## src/rtl/map_pkg.sv

```systemverilog
`default_nettype none
// ============================================================================
// Module   : map_pkg
// Purpose  : Shared constants for the tile-map collision blocks: screen
//            geometry, tile size, scheduler state encodings and sprite
//            corner indices, plus a one-hot to index helper.
// Revision : 1.0 - initial release
// ============================================================================
package map_pkg;

  // Visible playfield; anything at or beyond these is treated as solid.
  localparam int unsigned SCREEN_W   = 640;
  localparam int unsigned SCREEN_H   = 480;
  // Tiles are 32x32 pixels.
  localparam int unsigned TILE_SHIFT = 5;

  // Width of requester index / round-robin pointer (supports up to 8).
  localparam int unsigned IDX_W = 3;

  // Scheduler state encodings.
  localparam logic [1:0] ST_IDLE  = 2'd0;
  localparam logic [1:0] ST_PROBE = 2'd1;
  localparam logic [1:0] ST_DONE  = 2'd2;

  // Corner index: bit 0 selects the right edge, bit 1 the bottom edge.
  localparam logic [1:0] CORNER_TL = 2'd0;
  localparam logic [1:0] CORNER_TR = 2'd1;
  localparam logic [1:0] CORNER_BL = 2'd2;
  localparam logic [1:0] CORNER_BR = 2'd3;

  // Index of the set bit of a one-hot vector (0 when empty).
  function automatic logic [IDX_W-1:0] onehot_to_idx(input logic [7:0] oh);
    logic [IDX_W-1:0] idx;
    idx = '0;
    for (int i = 0; i < 8; i++) begin
      if (oh[i]) idx = idx | IDX_W'(i);
    end
    return idx;
  endfunction

endpackage
`default_nettype wire

```

## src/rtl/rr_arbiter.sv

```systemverilog
`default_nettype none
// ============================================================================
// Module   : rr_arbiter
// Purpose  : Combinational round-robin arbiter. Grants the first set request
//            at or after the pointer, wrapping around to bit 0.
// Ports    : req_i   [NUM_REQ] request vector
//            ptr_i   [IDX_W]   highest-priority index (must be < NUM_REQ)
//            grant_o [NUM_REQ] one-hot grant, zero when no request
// Revision : 1.0 - initial release
// ============================================================================
module rr_arbiter
  import map_pkg::*;
#(
  parameter int NUM_REQ = 4
) (
  input  logic [NUM_REQ-1:0] req_i,
  input  logic [IDX_W-1:0]   ptr_i,
  output logic [NUM_REQ-1:0] grant_o
);

  localparam logic [NUM_REQ-1:0] ONE = {{(NUM_REQ-1){1'b0}}, 1'b1};

  logic [NUM_REQ-1:0] w_mask;
  logic [NUM_REQ-1:0] w_hi;
  logic [NUM_REQ-1:0] w_pick;

  // Requests at or above the pointer take priority; if none, wrap to the
  // full vector. The lowest set bit of the chosen set is isolated with the
  // x & -x trick.
  always_comb begin
    w_mask  = ~((ONE << ptr_i) - ONE);
    w_hi    = req_i & w_mask;
    w_pick  = (|w_hi) ? w_hi : req_i;
    grant_o = w_pick & (~w_pick + ONE);
  end

endmodule
`default_nettype wire

```

## src/rtl/map_collision_scheduler.sv

```systemverilog
`default_nettype none
// ============================================================================
// Module   : map_collision_scheduler
// Purpose  : Time-shares the combinational tile-map wall lookup among
//            NUM_REQ sprite requesters. Each granted query probes the four
//            corners of a SPRITE_SIZE square, one per cycle, and reports a
//            single hit bit. Also owns the active level register; level
//            changes are deferred until no probe is in flight.
// Build    : COLLISION_EARLY_EXIT_EN - end the probe on the first wall corner.
// Ports    : clk, reset              clock, synchronous active-high reset
//            req        [NUM_REQ]    level-held query requests
//            req_x/req_y[NUM_REQ*10] flattened sprite top-left coordinates
//            level_load, level_in    level change strobe and value
//            map_is_wall             combinational map result
//            map_x, map_y            probed pixel (0 outside PROBE)
//            level_id                active level to the map
//            grant      [NUM_REQ]    one-hot owner of the current query
//            done       [NUM_REQ]    one-cycle completion pulse
//            hit        [NUM_REQ]    latest result per requester
//            busy                    high in PROBE and DONE
// Revision : 1.0 - initial release
// ============================================================================
module map_collision_scheduler
  import map_pkg::*;
#(
  parameter int NUM_REQ     = 4,
  parameter int SPRITE_SIZE = 32
) (
  input  logic                  clk,
  input  logic                  reset,
  input  logic [NUM_REQ-1:0]    req,
  input  logic [NUM_REQ*10-1:0] req_x,
  input  logic [NUM_REQ*10-1:0] req_y,
  input  logic                  level_load,
  input  logic [1:0]            level_in,
  input  logic                  map_is_wall,
  output logic [9:0]            map_x,
  output logic [9:0]            map_y,
  output logic [1:0]            level_id,
  output logic [NUM_REQ-1:0]    grant,
  output logic [NUM_REQ-1:0]    done,
  output logic [NUM_REQ-1:0]    hit,
  output logic                  busy
);

  localparam logic [10:0] OFS = 11'(SPRITE_SIZE - 1);

  logic [1:0]         state_q, state_d;
  logic [NUM_REQ-1:0] grant_q, hit_q;
  logic [IDX_W-1:0]   ptr_q;
  logic [9:0]         x_q, y_q;
  logic [1:0]         corner_q;
  logic               acc_q;
  logic [1:0]         level_q, pend_val_q;
  logic               pend_q;

  logic [NUM_REQ-1:0] w_arb_grant;
  logic [9:0]         w_sel_x, w_sel_y;
  logic [10:0]        w_cx, w_cy;
  logic               w_wall;
  logic               w_start;
  logic               w_last;
  logic [IDX_W-1:0]   w_gidx, w_ptr_next;

  rr_arbiter #(
    .NUM_REQ (NUM_REQ)
  ) u_arb (
    .req_i   (req),
    .ptr_i   (ptr_q),
    .grant_o (w_arb_grant)
  );

  // Coordinates of the winning requester.
  always_comb begin
    w_sel_x = '0;
    w_sel_y = '0;
    for (int i = 0; i < NUM_REQ; i++) begin
      if (w_arb_grant[i]) begin
        w_sel_x = req_x[10*i +: 10];
        w_sel_y = req_y[10*i +: 10];
      end
    end
  end

  // A pending level change owns the IDLE cycle, so no grant is issued then.
  assign w_start = (state_q == ST_IDLE) && !pend_q && (|req);

  // Corner sums kept at 11 bits so off-screen corners are detected before
  // the 10-bit truncation presented to the map.
  always_comb begin
    w_cx   = {1'b0, x_q} + (corner_q[0] ? OFS : 11'd0);
    w_cy   = {1'b0, y_q} + (corner_q[1] ? OFS : 11'd0);
    w_wall = (w_cx >= 11'(SCREEN_W)) || (w_cy >= 11'(SCREEN_H)) || map_is_wall;
  end

`ifdef COLLISION_EARLY_EXIT_EN
  assign w_last = (corner_q == CORNER_BR) || w_wall;
`else
  assign w_last = (corner_q == CORNER_BR);
`endif

  assign w_gidx     = onehot_to_idx(8'(grant_q));
  assign w_ptr_next = (w_gidx == IDX_W'(NUM_REQ - 1)) ? '0 : w_gidx + IDX_W'(1);

  // State register.
  always_ff @(posedge clk) begin
    if (reset) state_q <= ST_IDLE;
    else       state_q <= state_d;
  end

  // Next-state logic.
  always_comb begin
    state_d = state_q;
    case (state_q)
      ST_IDLE:  if (w_start) state_d = ST_PROBE;
      ST_PROBE: if (w_last)  state_d = ST_DONE;
      ST_DONE:  state_d = ST_IDLE;
      default:  state_d = ST_IDLE;
    endcase
  end

  // State-decoded outputs.
  always_comb begin
    map_x = '0;
    map_y = '0;
    done  = '0;
    busy  = 1'b0;
    case (state_q)
      ST_PROBE: begin
        map_x = w_cx[9:0];
        map_y = w_cy[9:0];
        busy  = 1'b1;
      end
      ST_DONE: begin
        done = grant_q;
        busy = 1'b1;
      end
      default: ;
    endcase
  end

  // Query datapath.
  always_ff @(posedge clk) begin
    if (reset) begin
      grant_q  <= '0;
      x_q      <= '0;
      y_q      <= '0;
      corner_q <= CORNER_TL;
      acc_q    <= 1'b0;
      hit_q    <= '0;
      ptr_q    <= '0;
    end else begin
      case (state_q)
        ST_IDLE: begin
          if (w_start) begin
            grant_q  <= w_arb_grant;
            x_q      <= w_sel_x;
            y_q      <= w_sel_y;
            corner_q <= CORNER_TL;
            acc_q    <= 1'b0;
          end
        end
        ST_PROBE: begin
          corner_q <= corner_q + 2'd1;
          acc_q    <= acc_q | w_wall;
          // Result lands together with the done pulse; other bits hold.
          if (w_last) begin
            hit_q <= (hit_q & ~grant_q) | ({NUM_REQ{acc_q | w_wall}} & grant_q);
          end
        end
        ST_DONE: begin
          grant_q <= '0;
          ptr_q   <= w_ptr_next;
        end
        default: ;
      endcase
    end
  end

  // Level register. A fresh strobe always overwrites the pending value and
  // keeps the flag set, so it takes precedence over applying an older one.
  always_ff @(posedge clk) begin
    if (reset) begin
      level_q    <= '0;
      pend_q     <= 1'b0;
      pend_val_q <= '0;
    end else if (level_load) begin
      pend_q     <= 1'b1;
      pend_val_q <= level_in;
    end else if ((state_q == ST_IDLE) && pend_q) begin
      pend_q  <= 1'b0;
      level_q <= pend_val_q;
    end
  end

  assign grant    = grant_q;
  assign hit      = hit_q;
  assign level_id = level_q;

endmodule
`default_nettype wire

```

## config.mk

```make
export PLATFORM = asap7
export DESIGN_NAME = map_collision_scheduler
export DESIGN_NICKNAME = d
export VERILOG_FILES = /design/src/rtl/map_pkg.sv /design/src/rtl/rr_arbiter.sv /design/src/rtl/map_collision_scheduler.sv
export SDC_FILE = /design/constraint.sdc
export NUM_CORES = 1
export LEC_CHECK = 0
export BUFFER_PORTS_ARGS = -buffer_cell BUFx4_ASAP7_75t_R
export CORE_ASPECT_RATIO = 0.9
export CORE_MARGIN = 1.2
export CORE_UTILIZATION = 50
export CORNER = BC
export CTS_CLUSTER_SIZE = 30
export DETAILED_ROUTE_END_ITERATION = 8
export PLACE_DENSITY_LB_ADDON = 0.15
export SLEW_MARGIN = 20
export SYNTH_ARGS = -nofsm -noshare
export SYNTH_HDL_FRONTEND = slang
export SYNTH_SLANG_ARGS = --single-unit
```

## constraint.sdc

```tcl
# times in ps, capacitances in fF
create_clock -name clk -period 230 [get_ports clk]
set_input_delay 46 -clock clk [delete_from_list [all_inputs] [get_ports clk]]
set_output_delay 46 -clock clk [all_outputs]
set_load 5 [all_outputs]
```

* Word level (Yosys, flattened, before mapping)
Index checks and enable logic that the tools add are counted.
** Storage, ports and cells
- Flip-flop bits (word level) :: 41
- Input port bits :: 90
- Output and inout bits :: 35
- Logic and storage cells :: 85
** Operators by class
- Add/subtract/negate cells :: 6
- Order comparisons :: 2
- Eq/ne operators :: 6
- Shift operators :: 1
- Multiplexer cells :: 30
- Bitwise gates (word level) :: 10
- Reduce and logical (&&, ||, !) cells :: 19
** Operators by type and width (count)
- 10-bit two-way mux :: 10
- 10-bit by 5-bit adder with 11-bit output :: 2
- 4-bit bitwise AND :: 4
- 4-bit two-way mux :: 3
- 4-bit NOT :: 3
- 2-bit AND reduction :: 6
- 11-bit by 10-bit >= comparator with 1-bit output, second input constant :: 1
- 11-bit by 9-bit >= comparator with 1-bit output, second input constant :: 1
- 2-bit two-way mux :: 5
- 5-bit two-way mux :: 2
- 2-bit one-hot mux with 2 select lines :: 2
- 4-bit one-hot mux with 2 select lines :: 1
- 4-bit OR reduction :: 2
- 2-bit nonzero test :: 3
- 1-bit two-way mux :: 5
- 4-bit by 1-bit adder with 4-bit output, second input constant :: 1
- 2-bit equality test, second input constant :: 2
- 2-bit != test, second input constant :: 2
- 4-bit OR :: 1
- 1-bit by 3-bit << shifter with 4-bit output, first input constant :: 1
- 4-bit by 1-bit subtractor with 4-bit output, second input constant :: 1
- 3-bit by 1-bit adder with 3-bit output, second input constant :: 1
- 3-bit by 2-bit equality test with 1-bit output, second input constant :: 1
- 1-bit logical AND :: 3
- 10 further kinds :: 11

* Longest topological paths before layout
Gate-level depths: netlist of run 1.
- Depth in word-level cells :: 13
- Mapped depth :: 7
- Depth with buffers taken out :: 5

* Hierarchy
From an unflattened synthesis of run 1, not the netlist that was laid out.
** Unflattened totals
- Cells, all modules :: 409
- Area total of the unflattened synthesis :: 47.677 um2
** Modules (own cells, without submodules)
- map_collision_scheduler :: instances 1, cells each 389, area each 45.825 um2, sequential area each 11.664 um2
- rr_arbiter :: instances 1, cells each 20, area each 1.852 um2, sequential area each 0.000 um2

* Least setup slack after synthesis of run 1
OpenSTA, ideal clock, no wires.
- Kind :: flip-flop to output port
- From :: register y_q[2]
- To :: output map_y[8]
- Arrival :: 168.3 ps
- Data required time :: 184.0 ps
- Path slack :: 15.7 ps
- Cell stages (with the launch flop) :: 6
- Buffers on the path :: 0
- Path through :: DFFHQNx1 -> AND5x2 -> OR3x1 -> OR3x1 -> NAND2x1 -> OA211x2
** On the way
- Longest elaborated chain between the ends :: 2
** Ends and longest elaborated chain
- start, declared :: line map_collision_scheduler.sv:51 : logic [9:0] x_q, y_q;
- start signal, assigned :: line map_collision_scheduler.sv:158 : y_q <= w_sel_y;
- 10-bit by 5-bit adder with 11-bit output :: line map_collision_scheduler.sv:92 : w_cy = {1'b0, y_q} + (corner_q[1] ? OFS : 11'd0);
- 10-bit two-way mux :: line map_collision_scheduler.sv:128 : case (state_q)
- end, declared :: line map_collision_scheduler.sv:38 : output logic [9:0] map_y,
Every way passes these cells.

* Final worst setup path of run 1
- From :: register y_q[4]
- To :: output map_y[8]
The elaborated chain is that of the path after synthesis.

==> results of run 1 <==
[state kept, by name, summed over array words and instances, names as in the netlist]
| name | count |
|---|---|
| acc_q | 1 |
| corner_q | 2 |
| grant | 4 |
| hit | 4 |
| level_id | 2 |
| pend_q | 1 |
| pend_val_q | 2 |
| ptr_q | 2 |
| state_q | 2 |
| x_q | 10 |
| y_q | 10 |
[routing by layer]
metal  up-vias  GRT usage (%)
M1        1428              -
M2        1823           20.6
M3         259           18.4
M4          64           5.35
M5           2           4.28
M6           2         0.0507
M7           -          0.400
[cells by family (layout without fill, tap and decap cells)]
group,Yosys count,count (layout)
flip-flops,40,40
buffers and inverters,49,191
AO/OA/AOI/OAI,113,113
AND/OR/NAND/NOR,101,101
XOR/XNOR,8,8
[worst paths after layout]
kind	from	to	slack, ps	depth (start not counted)
max	y_q[4]	map_y[8]	-22	6
min	reset	hit[1]	21	2
max reg2reg	ptr_q[1]	x_q[5]	30	6
min reg2reg	hit[3]	hit[3]	49	2
[cell type report]
cell class / count / area, um^2
repair buffers: 159 / 16.8
inverters: 24 / 1.05
multi-input cells: 222 / 25.8
fillers: 405 / 17.9
clock inverters: 1 / 0.0729
clock buffers: 7 / 0.671
flip-flops and latches: 40 / 11.7
well taps: 60 / 1.75
[critical path, cell delays in order (launching register included)]
cell and delay [ps]:
DFFHQNx1 42, AND5x2 26, OR3x1 27, OR3x1 26
NAND2x1 8, OA211x2 22, BUFx6f 14
[synthesized netlist by cell type, types with 2 or more instances]
cell type,instances
AND2x2,19
AND3x1,22
AND5x2,2
AO21x1,5
AO221x1,21
AO22x1,20
AO32x1,3
AOI211x1,5
AOI21x1,5
AOI22x1,2
BUFx2,14
BUFx3,9
BUFx6f,2
DFFHQNx1,40
INVx1,24
NAND2x1,34
NOR2x1,7
OA211x2,29
OA21x2,16
OAI21x1,6
OR2x2,3
OR3x1,5
XNOR2x2,5
XOR2x2,3
[power by group through the flow]
stage          combinational (mW)  sequential [mW]  clock, mW
2_1_floorplan               0.203            0.325          0
3_3_place_gp                0.304            0.322          0
3_5_place_dp                0.306            0.322          0
4_1_cts                     0.331            0.311      0.156
5_1_grt                     0.353            0.313      0.162
6_report                    0.340            0.311      0.155
[repair_timing]
action,4_1_cts,5_1_grt
setup buffers,10,3
pin swaps,17,15
resized for setup,40,12
endpoints found under the setup margin,19,20
[per-stage QoR]
| stage | hold slack (ps) | worst slack, ps |
|---|---|---|
| after global routing | 19.5 | -28.9 |
| final | 20.9 | -21.7 |
| after global placement | 47.1 | 20.3 |
| after detailed placement | 47.7 | 18.5 |
| after floorplan | 46.1 | 15.7 |
| after CTS | 20.3 | -26.7 |
==> flow_summary_export.csv, run 1 <==
group,metric,value,unit
floorplan,core_area,75.7,um^2
cts,cts_hold_buf,0,
synthesis,postSynthCellCount,311,
sta,rsz0062_at_grt,"yes",
cells_and_area,final_cells,513,
power,pwr-share-clk,19.2,%
sta,min_period,252,ps
sta,drv_slew,0,
cells_and_area,final_common_cell,"BUFx4",
cells_and_area,drive_gt1_share,55.8,%
synthesis,synth_ff_type,"DFFHQNx1",
global_route,grt_pass1_vias,3528,
drt,viasPerCell,6.97,
drt,maxUsedRoutingLayer,"M7",
power,seq_power_share,38.6,%
synthesis,synthDistinctLibCells,34,
floorplan,ioPinCount,125,
sta,slew_headroom,81.0,%
sta,setup_slack,-21.7,ps
cts,clk_pin_slew,28,ps
synthesis,synthAdderAreaFrac,0,%
power,p_leak,39.3,nW
worst_setup_path,worstPathRequired,184,ps
cells_and_area,n_antenna_cell,0,
placement,place_inst,492,
sta,fin_crit_sh,109,%
floorplan,die_w,11.8,um
cells_and_area,layout.nets,542,
synthesis,synthSimpleGateAreaFrac,24.1,%
floorplan,fp-row-count,30,
cells_and_area,fin_util,76.3,%
power,p_total,0.806,mW
placement,port-buffer-count,124,
floorplan,die_area,128,um^2
synthesis,synthTopCellsByArea,"DFFHQNx1 29%, OA211x2 8.5%, AO221x1 7.7%",
cts,cts_tree,"done",
drt,routedWlPerCell,2.06,um
drt,firstDrtPassIters,4,
run,cap_viol_max_count,0,
synthesis,seq_area_frac_synth,29.3,%
cts,cts-root-buf,"BUFx2",
drt,drtIter0Drc,122,
drt,drtAntennaViolNets,0,
power,internal-power,0.556,mW
drt,finalWirelength,1060,um
placement,dp_hpwl,828,um
synthesis,yosys.area.top_type_share,29.3,%
drt,wl_m4,150,um
placement,dpl_cell_area,54.1,um^2
synthesis,synth-compound-area-share,35.4,%
synthesis,syn_area,39.8,um^2
global_route,overflow,0,
hold_path,hp-class,"in2reg",
sta,hold_viol_final,0,
sta,setup_viol,13,
cts,cts_sinks,40,
power,pwr-share-comb,42.2,%
cts,cts_buffers,5,
power,p_sw,0.251,mW
power,max-vdd-ir-drop,4.15,mV
worst_setup_path,critPathMaxFanout,4,
drt,vias,3578,
floorplan,chipHeight,10.9,um
synthesis,synth_xor_xnor_area_share,3.22,%
synthesis,synth_nets,401,
worst_setup_path,criticalPathCategory,"reg2out",
synthesis,yosysWarnings,1,
synthesis,avgSynthCellArea,0.128,um^2
drt,route.m3.wl,485,um
power,p_per_area,14000,nW/um^2
cts,clk_latency,40,ps
worst_setup_path,start_kind,"flip-flop",
floorplan,start_util,52.6,%
status,violations,"setup timing",
global_route,grt_max_degree,23,
synthesis,synth_comb_area_leader,"compound AO/OA/AOI/OAI gates",
global_route,gr-usage-all-layers,9.95,%
cts,htreeDepth,2,
drt,wl_m2,349,um
cts,clockBufferDepth,2,
sta,setup_tns,-151,ps
sta,worst_pin_slew,60.7,ps
status,status,"complete, but fails checks",
synthesis,ys_ff_latch,40,
sta,clock_skew,3.94,ps
global_route,grt_pass1_wl,1660,um
drt,drc,0,
worst_setup_path,critPathArrivalTime,206,ps
cells_and_area,final_cell_mix,"106 x BUFx4, 40 x DFFHQNx1, 34 x NAND2x1",
synthesis,yosys.area.top_type,"DFFHQNx1",
power,switching_share,31.1,%
cells_and_area,stdcell_area,57.8,um^2
placement,gp_congestion,0.563,
sta,fmax,3.97,GHz
cells_and_area,area_growth,45.2,%
synthesis,synthArstFlopShare,0,%
worst_setup_path,cp-end-kind,"output pin",
Note: power is estimated with default switching activity, not from simulation.
==> inputs of run 2 (changes only) <==
--- a/config.mk
+++ b/config.mk
@@ -13,6 +13,7 @@
 export CTS_CLUSTER_SIZE = 30
 export DETAILED_ROUTE_END_ITERATION = 8
 export PLACE_DENSITY_LB_ADDON = 0.15
+export SKIP_LAST_GASP = 1
 export SLEW_MARGIN = 20
 export SYNTH_ARGS = -nofsm -noshare
 export SYNTH_HDL_FRONTEND = slang
==> flow_summary_export.csv, run 2 (synthesized netlist as in run 1, its figures left out) <==
group,metric,value,unit
sta,worst_pin_slew,61.0,ps
drt,drtIter0Drc,114,
worst_setup_path,worstPathRequired,184,ps
placement,port-buffer-count,124,
sta,fmax,3.98,GHz
cells_and_area,final_cells,513,
sta,fin_crit_sh,109,%
placement,place_inst,492,
hold_path,min-delay-start,"reset",
worst_setup_path,cp-end-kind,"output pin",
floorplan,chipHeight,10.9,um
status,status,"complete, but fails checks",
drt,firstDrtPassIters,4,
placement,dp_hpwl,828,um
global_route,overflow,0,
cells_and_area,reg_top3,"x_q x10, y_q x10",
sta,rsz0062_at_grt,"yes",
placement,gp_congestion,0.563,
sta,setup_viol,13,
cells_and_area,multi_input_area,25.8,um^2
sta,drv_slew,0,
drt,vias,3580,
cells_and_area,layout.nets,542,
cts,clockBufferDepth,2,
power,p_total,0.806,mW
cells_and_area,drive_gt1_share,55.8,%
power,p_per_area,14000,nW/um^2
cells_and_area,final_cell_mix,"106 x BUFx4, 40 x DFFHQNx1, 34 x NAND2x1",
cells_and_area,area_growth,45.2,%
cts,cts_tree,"done",
cts,htreeDepth,2,
hold_path,hp-class,"in2reg",
cts,cts_hold_buf,0,
floorplan,start_util,52.6,%
cts,cts-root-buf,"BUFx2",
cells_and_area,seq_area,11.7,um^2
cts,cts_sinks,40,
power,max-vdd-ir-drop,4.15,mV
hold_path,hold_depth,2,
drt,drtAntennaViolNets,0,
sta,min_period,252,ps
sta,hold_viol_final,0,
worst_setup_path,criticalPathCategory,"reg2out",
cells_and_area,n_antenna_cell,0,
run,cap_viol_max_count,0,
floorplan,core_area,75.7,um^2
worst_setup_path,start_kind,"flip-flop",
worst_setup_path,rr_endpoint,"x_q[4]",
worst_setup_path,r2r_start,"ptr_q[1]",
cts,cts_buffers,5,
power,p_leak,39.3,nW
hold_path,worstHoldEndpoint,"hit[1]",
worst_setup_path,critPathMaxFanout,4,
global_route,gr-usage-all-layers,9.95,%
drt,routedWlPerCell,2.05,um
global_route,grt_pass1_wl,1660,um
worst_setup_path,r2r_slack,30,ps
floorplan,die_w,11.8,um
sta,slew_headroom,80.9,%
sta,clock_skew,4.15,ps
worst_setup_path,critPathArrivalTime,206,ps
floorplan,die_area,128,um^2
sta,setup_slack,-21.5,ps
floorplan,fp-row-count,30,
global_route,grt_max_degree,23,
drt,finalWirelength,1050,um
global_route,grt_pass1_vias,3528,
cts,clk_latency,40,ps
cts,clk_pin_slew,28,ps
drt,drc,0,
cells_and_area,fillers,405,
floorplan,ioPinCount,125,
status,violations,"setup timing",
drt,viasPerCell,6.98,
cells_and_area,final_common_cell,"BUFx4",
worst_setup_path,rr_worst_depth,6,
-- run 2: cell counts in the layout (fill, tap and decap cells not counted) --
No cell type changed its count.
-- run 2: per-layer routing --
metal	part of all wire [%]	wire (um)	track usage (%)	vias to the layer above
M1	-	-	-	1428
M2	33	346	20.6	1814
M3	46	483	18.4	268
M4	15	153	5.35	66
M5	6.3	66	4.28	2
M6	0	0	0.0507	2
M7	0.47	5	0.400	-
-- run 2: final cells by class --
cell class                      instances  area share [%]
Clock buffer                            7            1.16
Inverter                               24            1.82
Tap cell                               60            3.03
Timing Repair Buffer                  159            29.0
Sequential cell                        40            20.2
Multi-Input combinational cell        222            44.6
Clock inverter                          1           0.126
-- run 2: power breakdown --
part,switching [mW],internal (mW)
Combinational,0.142,0.198
Sequential,0.0207,0.291
Clock,0.0880,0.0667
-- run 2: worst max path at each step --
stage,cells after the start,from,end,slack [ps]
3_5_place_dp,6,y_q[4],map_y[8],19
2_1_floorplan,5,y_q[2],map_y[8],16
3_3_place_gp,6,y_q[4],map_y[8],20
4_1_cts,6,y_q[0],map_y[8],-27
6_report,6,y_q[4],map_y[8],-22
5_1_grt,6,y_q[4],map_y[8],-29
-- run 2: repair_timing --
| item | in CTS | in global routing |
|---|---|---|
| pin swaps | 16 | 14 |
| resized for setup | 40 | 12 |
| setup endpoints to repair | 19 | 20 |
| setup buffers | 10 | 3 |
-- run 2: worst max-delay path, cell delays in order, from the launching register on --
cell	delay, ps
DFFHQNx1	42
AND5x2	26
OR3x1	27
OR3x1	26
NAND2x1	8
OA211x2	22
BUFx6f	14
-- run 2: metrics by stage --
step | TNS [ps] | util [%] | hold slack (ps) | cell area, um^2 | worst slack, ps
2_1_floorplan | 0 | - | 46.1 | 39.8 | 15.7
3_3_place_gp | 0 | 71.5 | 47.1 | 54.1 | 20.3
3_5_place_dp | 0 | 71.5 | 47.7 | 54.1 | 18.5
4_1_cts | -189 | 75.3 | 20.3 | 57.0 | -26.7
5_1_grt | -239 | 76.3 | 19.5 | 57.8 | -28.9
6_report | -151 | 76.3 | 21.2 | 57.8 | -21.5
==> inputs of run 3 (changes only) <==
--- a/config.mk
+++ b/config.mk
@@ -6,9 +6,11 @@
 export NUM_CORES = 1
 export LEC_CHECK = 0
 export BUFFER_PORTS_ARGS = -buffer_cell BUFx4_ASAP7_75t_R
+export CELL_PAD_IN_SITES_DETAIL_PLACEMENT = 1
+export CELL_PAD_IN_SITES_GLOBAL_PLACEMENT = 2
 export CORE_ASPECT_RATIO = 0.9
 export CORE_MARGIN = 1.2
-export CORE_UTILIZATION = 50
+export CORE_UTILIZATION = 31
 export CORNER = BC
 export CTS_CLUSTER_SIZE = 30
 export DETAILED_ROUTE_END_ITERATION = 8
@@ -17,4 +19,6 @@
 export SLEW_MARGIN = 20
 export SYNTH_ARGS = -nofsm -noshare
 export SYNTH_HDL_FRONTEND = slang
+export SYNTH_HIERARCHICAL = 1
+export SYNTH_MINIMUM_KEEP_SIZE = 0
 export SYNTH_SLANG_ARGS = --single-unit
==> flow_summary_export.csv, run 3 <==
group,metric,value,unit
sta,rsz0062_at_grt,"yes",
cts,cts_sinks,40,
synthesis,yosys.area.top_type_share,24.5,%
sta,fin_crit_sh,108,%
floorplan,core_area,151,um^2
synthesis,post-synth-top-count-cell,"NAND2x1",
status,violations,"setup timing",
cts,cts_tree,"done",
power,max-vdd-ir-drop,3.90,mV
sta,worst_pin_slew,62.2,ps
drt,drtAntennaViolNets,0,
synthesis,seq_area_frac_synth,24.5,%
worst_setup_path,cp_cell_sequence,"AND5x2, OR4x1, XOR2x2, AND2x4, BUFx6f",
cells_and_area,n_antenna_cell,0,
sta,setup_viol,33,
synthesis,yosys.area.top_type,"DFFHQNx1",
drt,drtIter0Drc,61,
sta,setup_slack,-19.3,ps
cts,htreeDepth,2,
synthesis,ys_ff_latch,40,
placement,dp_hpwl,1130,um
cells_and_area,fin_util,47.0,%
worst_setup_path,critPathArrivalTime,203,ps
drt,firstDrtPassIters,3,
cts,cts-root-buf,"BUFx4",
cells_and_area,stdcell_area,71.0,um^2
placement,dpl_cell_area,64.8,um^2
worst_setup_path,criticalPathCategory,"reg2out",
synthesis,synth-compound-area-share,33.7,%
sta,min_period,249,ps
cts,clk_latency,43,ps
floorplan,start_util,31.6,%
synthesis,synth_comb_area_leader,"compound AO/OA/AOI/OAI gates",
power,p_total,0.978,mW
drt,vias,4339,
sta,clock_skew,2.48,ps
placement,port-buffer-count,124,
drt,drc,0,
worst_setup_path,cpPeakStageDelay,42,ps
power,p_per_area,13800,nW/um^2
cells_and_area,fillers,1018,
synthesis,postSynthCellCount,409,
synthesis,syn_area,47.7,um^2
cells_and_area,area_growth,48.9,%
synthesis,yosysWarnings,33,
worst_setup_path,critPathMaxFanout,4,
floorplan,ioPinCount,125,
cells_and_area,drive_gt1_share,53.1,%
placement,gp_congestion,0.553,
synthesis,synth_xor_xnor_area_share,3.36,%
worst_setup_path,start_kind,"flip-flop",
drt,routedWlPerCell,2.10,um
floorplan,chipHeight,14.2,um
sta,drv_slew,0,
synthesis,yosys-top-cells-count,"75 x NAND2x1, 51 x OA211x2, 45 x INVx1",
cells_and_area,reg_top3,"x_q x10, y_q x10",
run,cap_viol_max_count,0,
hold_path,hp-class,"in2reg",
synthesis,synthSimpleGateAreaFrac,28.0,%
synthesis,synthAdderAreaFrac,0,%
worst_setup_path,cp_slowest_cell,"DFFHQNx1",
worst_setup_path,cp-end-kind,"output pin",
cells_and_area,final_common_cell,"BUFx4",
global_route,gr-usage-all-layers,7.71,%
floorplan,die_w,15.5,um
cts,clk_pin_slew,19,ps
drt,viasPerCell,6.43,
worst_setup_path,worstPathRequired,184,ps
synthesis,synthTopCellsByArea,"DFFHQNx1 24%, NAND2x1 14%, OA211x2 12%",
synthesis,avgSynthCellArea,0.117,um^2
drt,finalWirelength,1420,um
cts,cts_buffers,5,
cells_and_area,layout.nets,678,
synthesis,synthDistinctLibCells,34,
global_route,overflow,0,
worst_setup_path,rr_worst_depth,10,
sta,hold_viol_final,0,
global_route,grt_max_degree,23,
synthesis,synth_ff_type,"DFFHQNx1",
hold_path,hold_depth,2,
cts,cts_hold_buf,0,
placement,place_inst,635,
placement,place_ws,-26.1,ps
global_route,grt_pass1_wl,2170,um
sta,fmax,4.01,GHz
power,p_leak,49.7,nW
status,status,"complete, but fails checks",
floorplan,fp-row-count,43,
cells_and_area,final_cells,675,
sta,slew_headroom,80.6,%
cells_and_area,final_cell_mix,"112 x BUFx4, 75 x NAND2x1, 63 x BUFx3",
synthesis,synthArstFlopShare,0,%
cts,clockBufferDepth,2,
floorplan,die_area,219,um^2
global_route,grt_pass1_vias,4338,
## run 3: cell count changes after synthesis, moves of 6 or more
cell / change
AO21x1: +22
AO221x1: -20
AO22x1: -20
AOI211x1: +15
AOI21x1: +7
BUFx2: +14
BUFx3: -6
INVx1: +21
NAND2x1: +41
OA211x2: +22
## run 3: final cells by class
class,instances,area (um^2),share of cell area [%]
multi-input combinational,288,32.1,45.2
clock inverter,1,0.0729,0.103
timing repair inverter,3,0.277,0.390
clock buffer,7,1.18,1.66
timing repair buffer,199,20.7,29.2
tap,86,2.51,3.53
inverter,46,2.23,3.14
tie,5,0.219,0.308
sequential,40,11.7,16.4
## run 3: what timing repair did
action / in CTS / in global routing
gates cloned: 3 / 0
pin swaps: 19 / 12
setup buffers: 19 / 10
endpoints found under the setup margin: 37 / 37
gates resized for setup: 42 / 22
## run 3: cell families (layout without fill, tap and decap cells)
| group | Yosys count | in the layout |
|---|---|---|
| simple gates | 143 | 143 |
| flops | 40 | 40 |
| buf+inv | 80 | 256 |
| other cells | 1 | 5 |
| compound gates | 135 | 135 |
| xor+xnor | 10 | 10 |
## run 3: through the flow
stage                     hold slack [ps]  TNS, ps
final                                18.4     -223
after CTS                            18.1     -249
after global placement               48.7     -435
after floorplan                      47.2    -49.5
after global routing                 17.5     -426
after detailed placement             49.2     -485
## run 3: critical path: cells and delay by family (launching register included)
family | cells | cell delay [ps]
buf+inv | 1 | 13
simple gates | 3 | 75
xor+xnor | 1 | 29
flops | 1 | 42
## run 3: final timing paths
kind	start	endpoint	slack, ps
setup reg to reg	ptr_q[0]	x_q[5]	-9
setup / recovery	x_q[0]	map_x[7]	-19
hold / removal	reset	grant[0]	18
hold reg to reg	ptr_q[0]	ptr_q[0]	50
## run 3: where the power goes
part / internal [mW] / switching [mW]
sequential: 0.291 / 0.0185
clock: 0.141 / 0.0997
combinational: 0.243 / 0.185
total: 0.675 / 0.303
## run 3: layer usage
| metal | global-route usage (%) | wire, um |
|---|---|---|
| M2 | 16.4 | 582 |
| M3 | 15.6 | 662 |
| M4 | 2.78 | 101 |
| M5 | 2.66 | 70 |
| M6 | 0 | 0 |
| M7 | 0 | 0 |
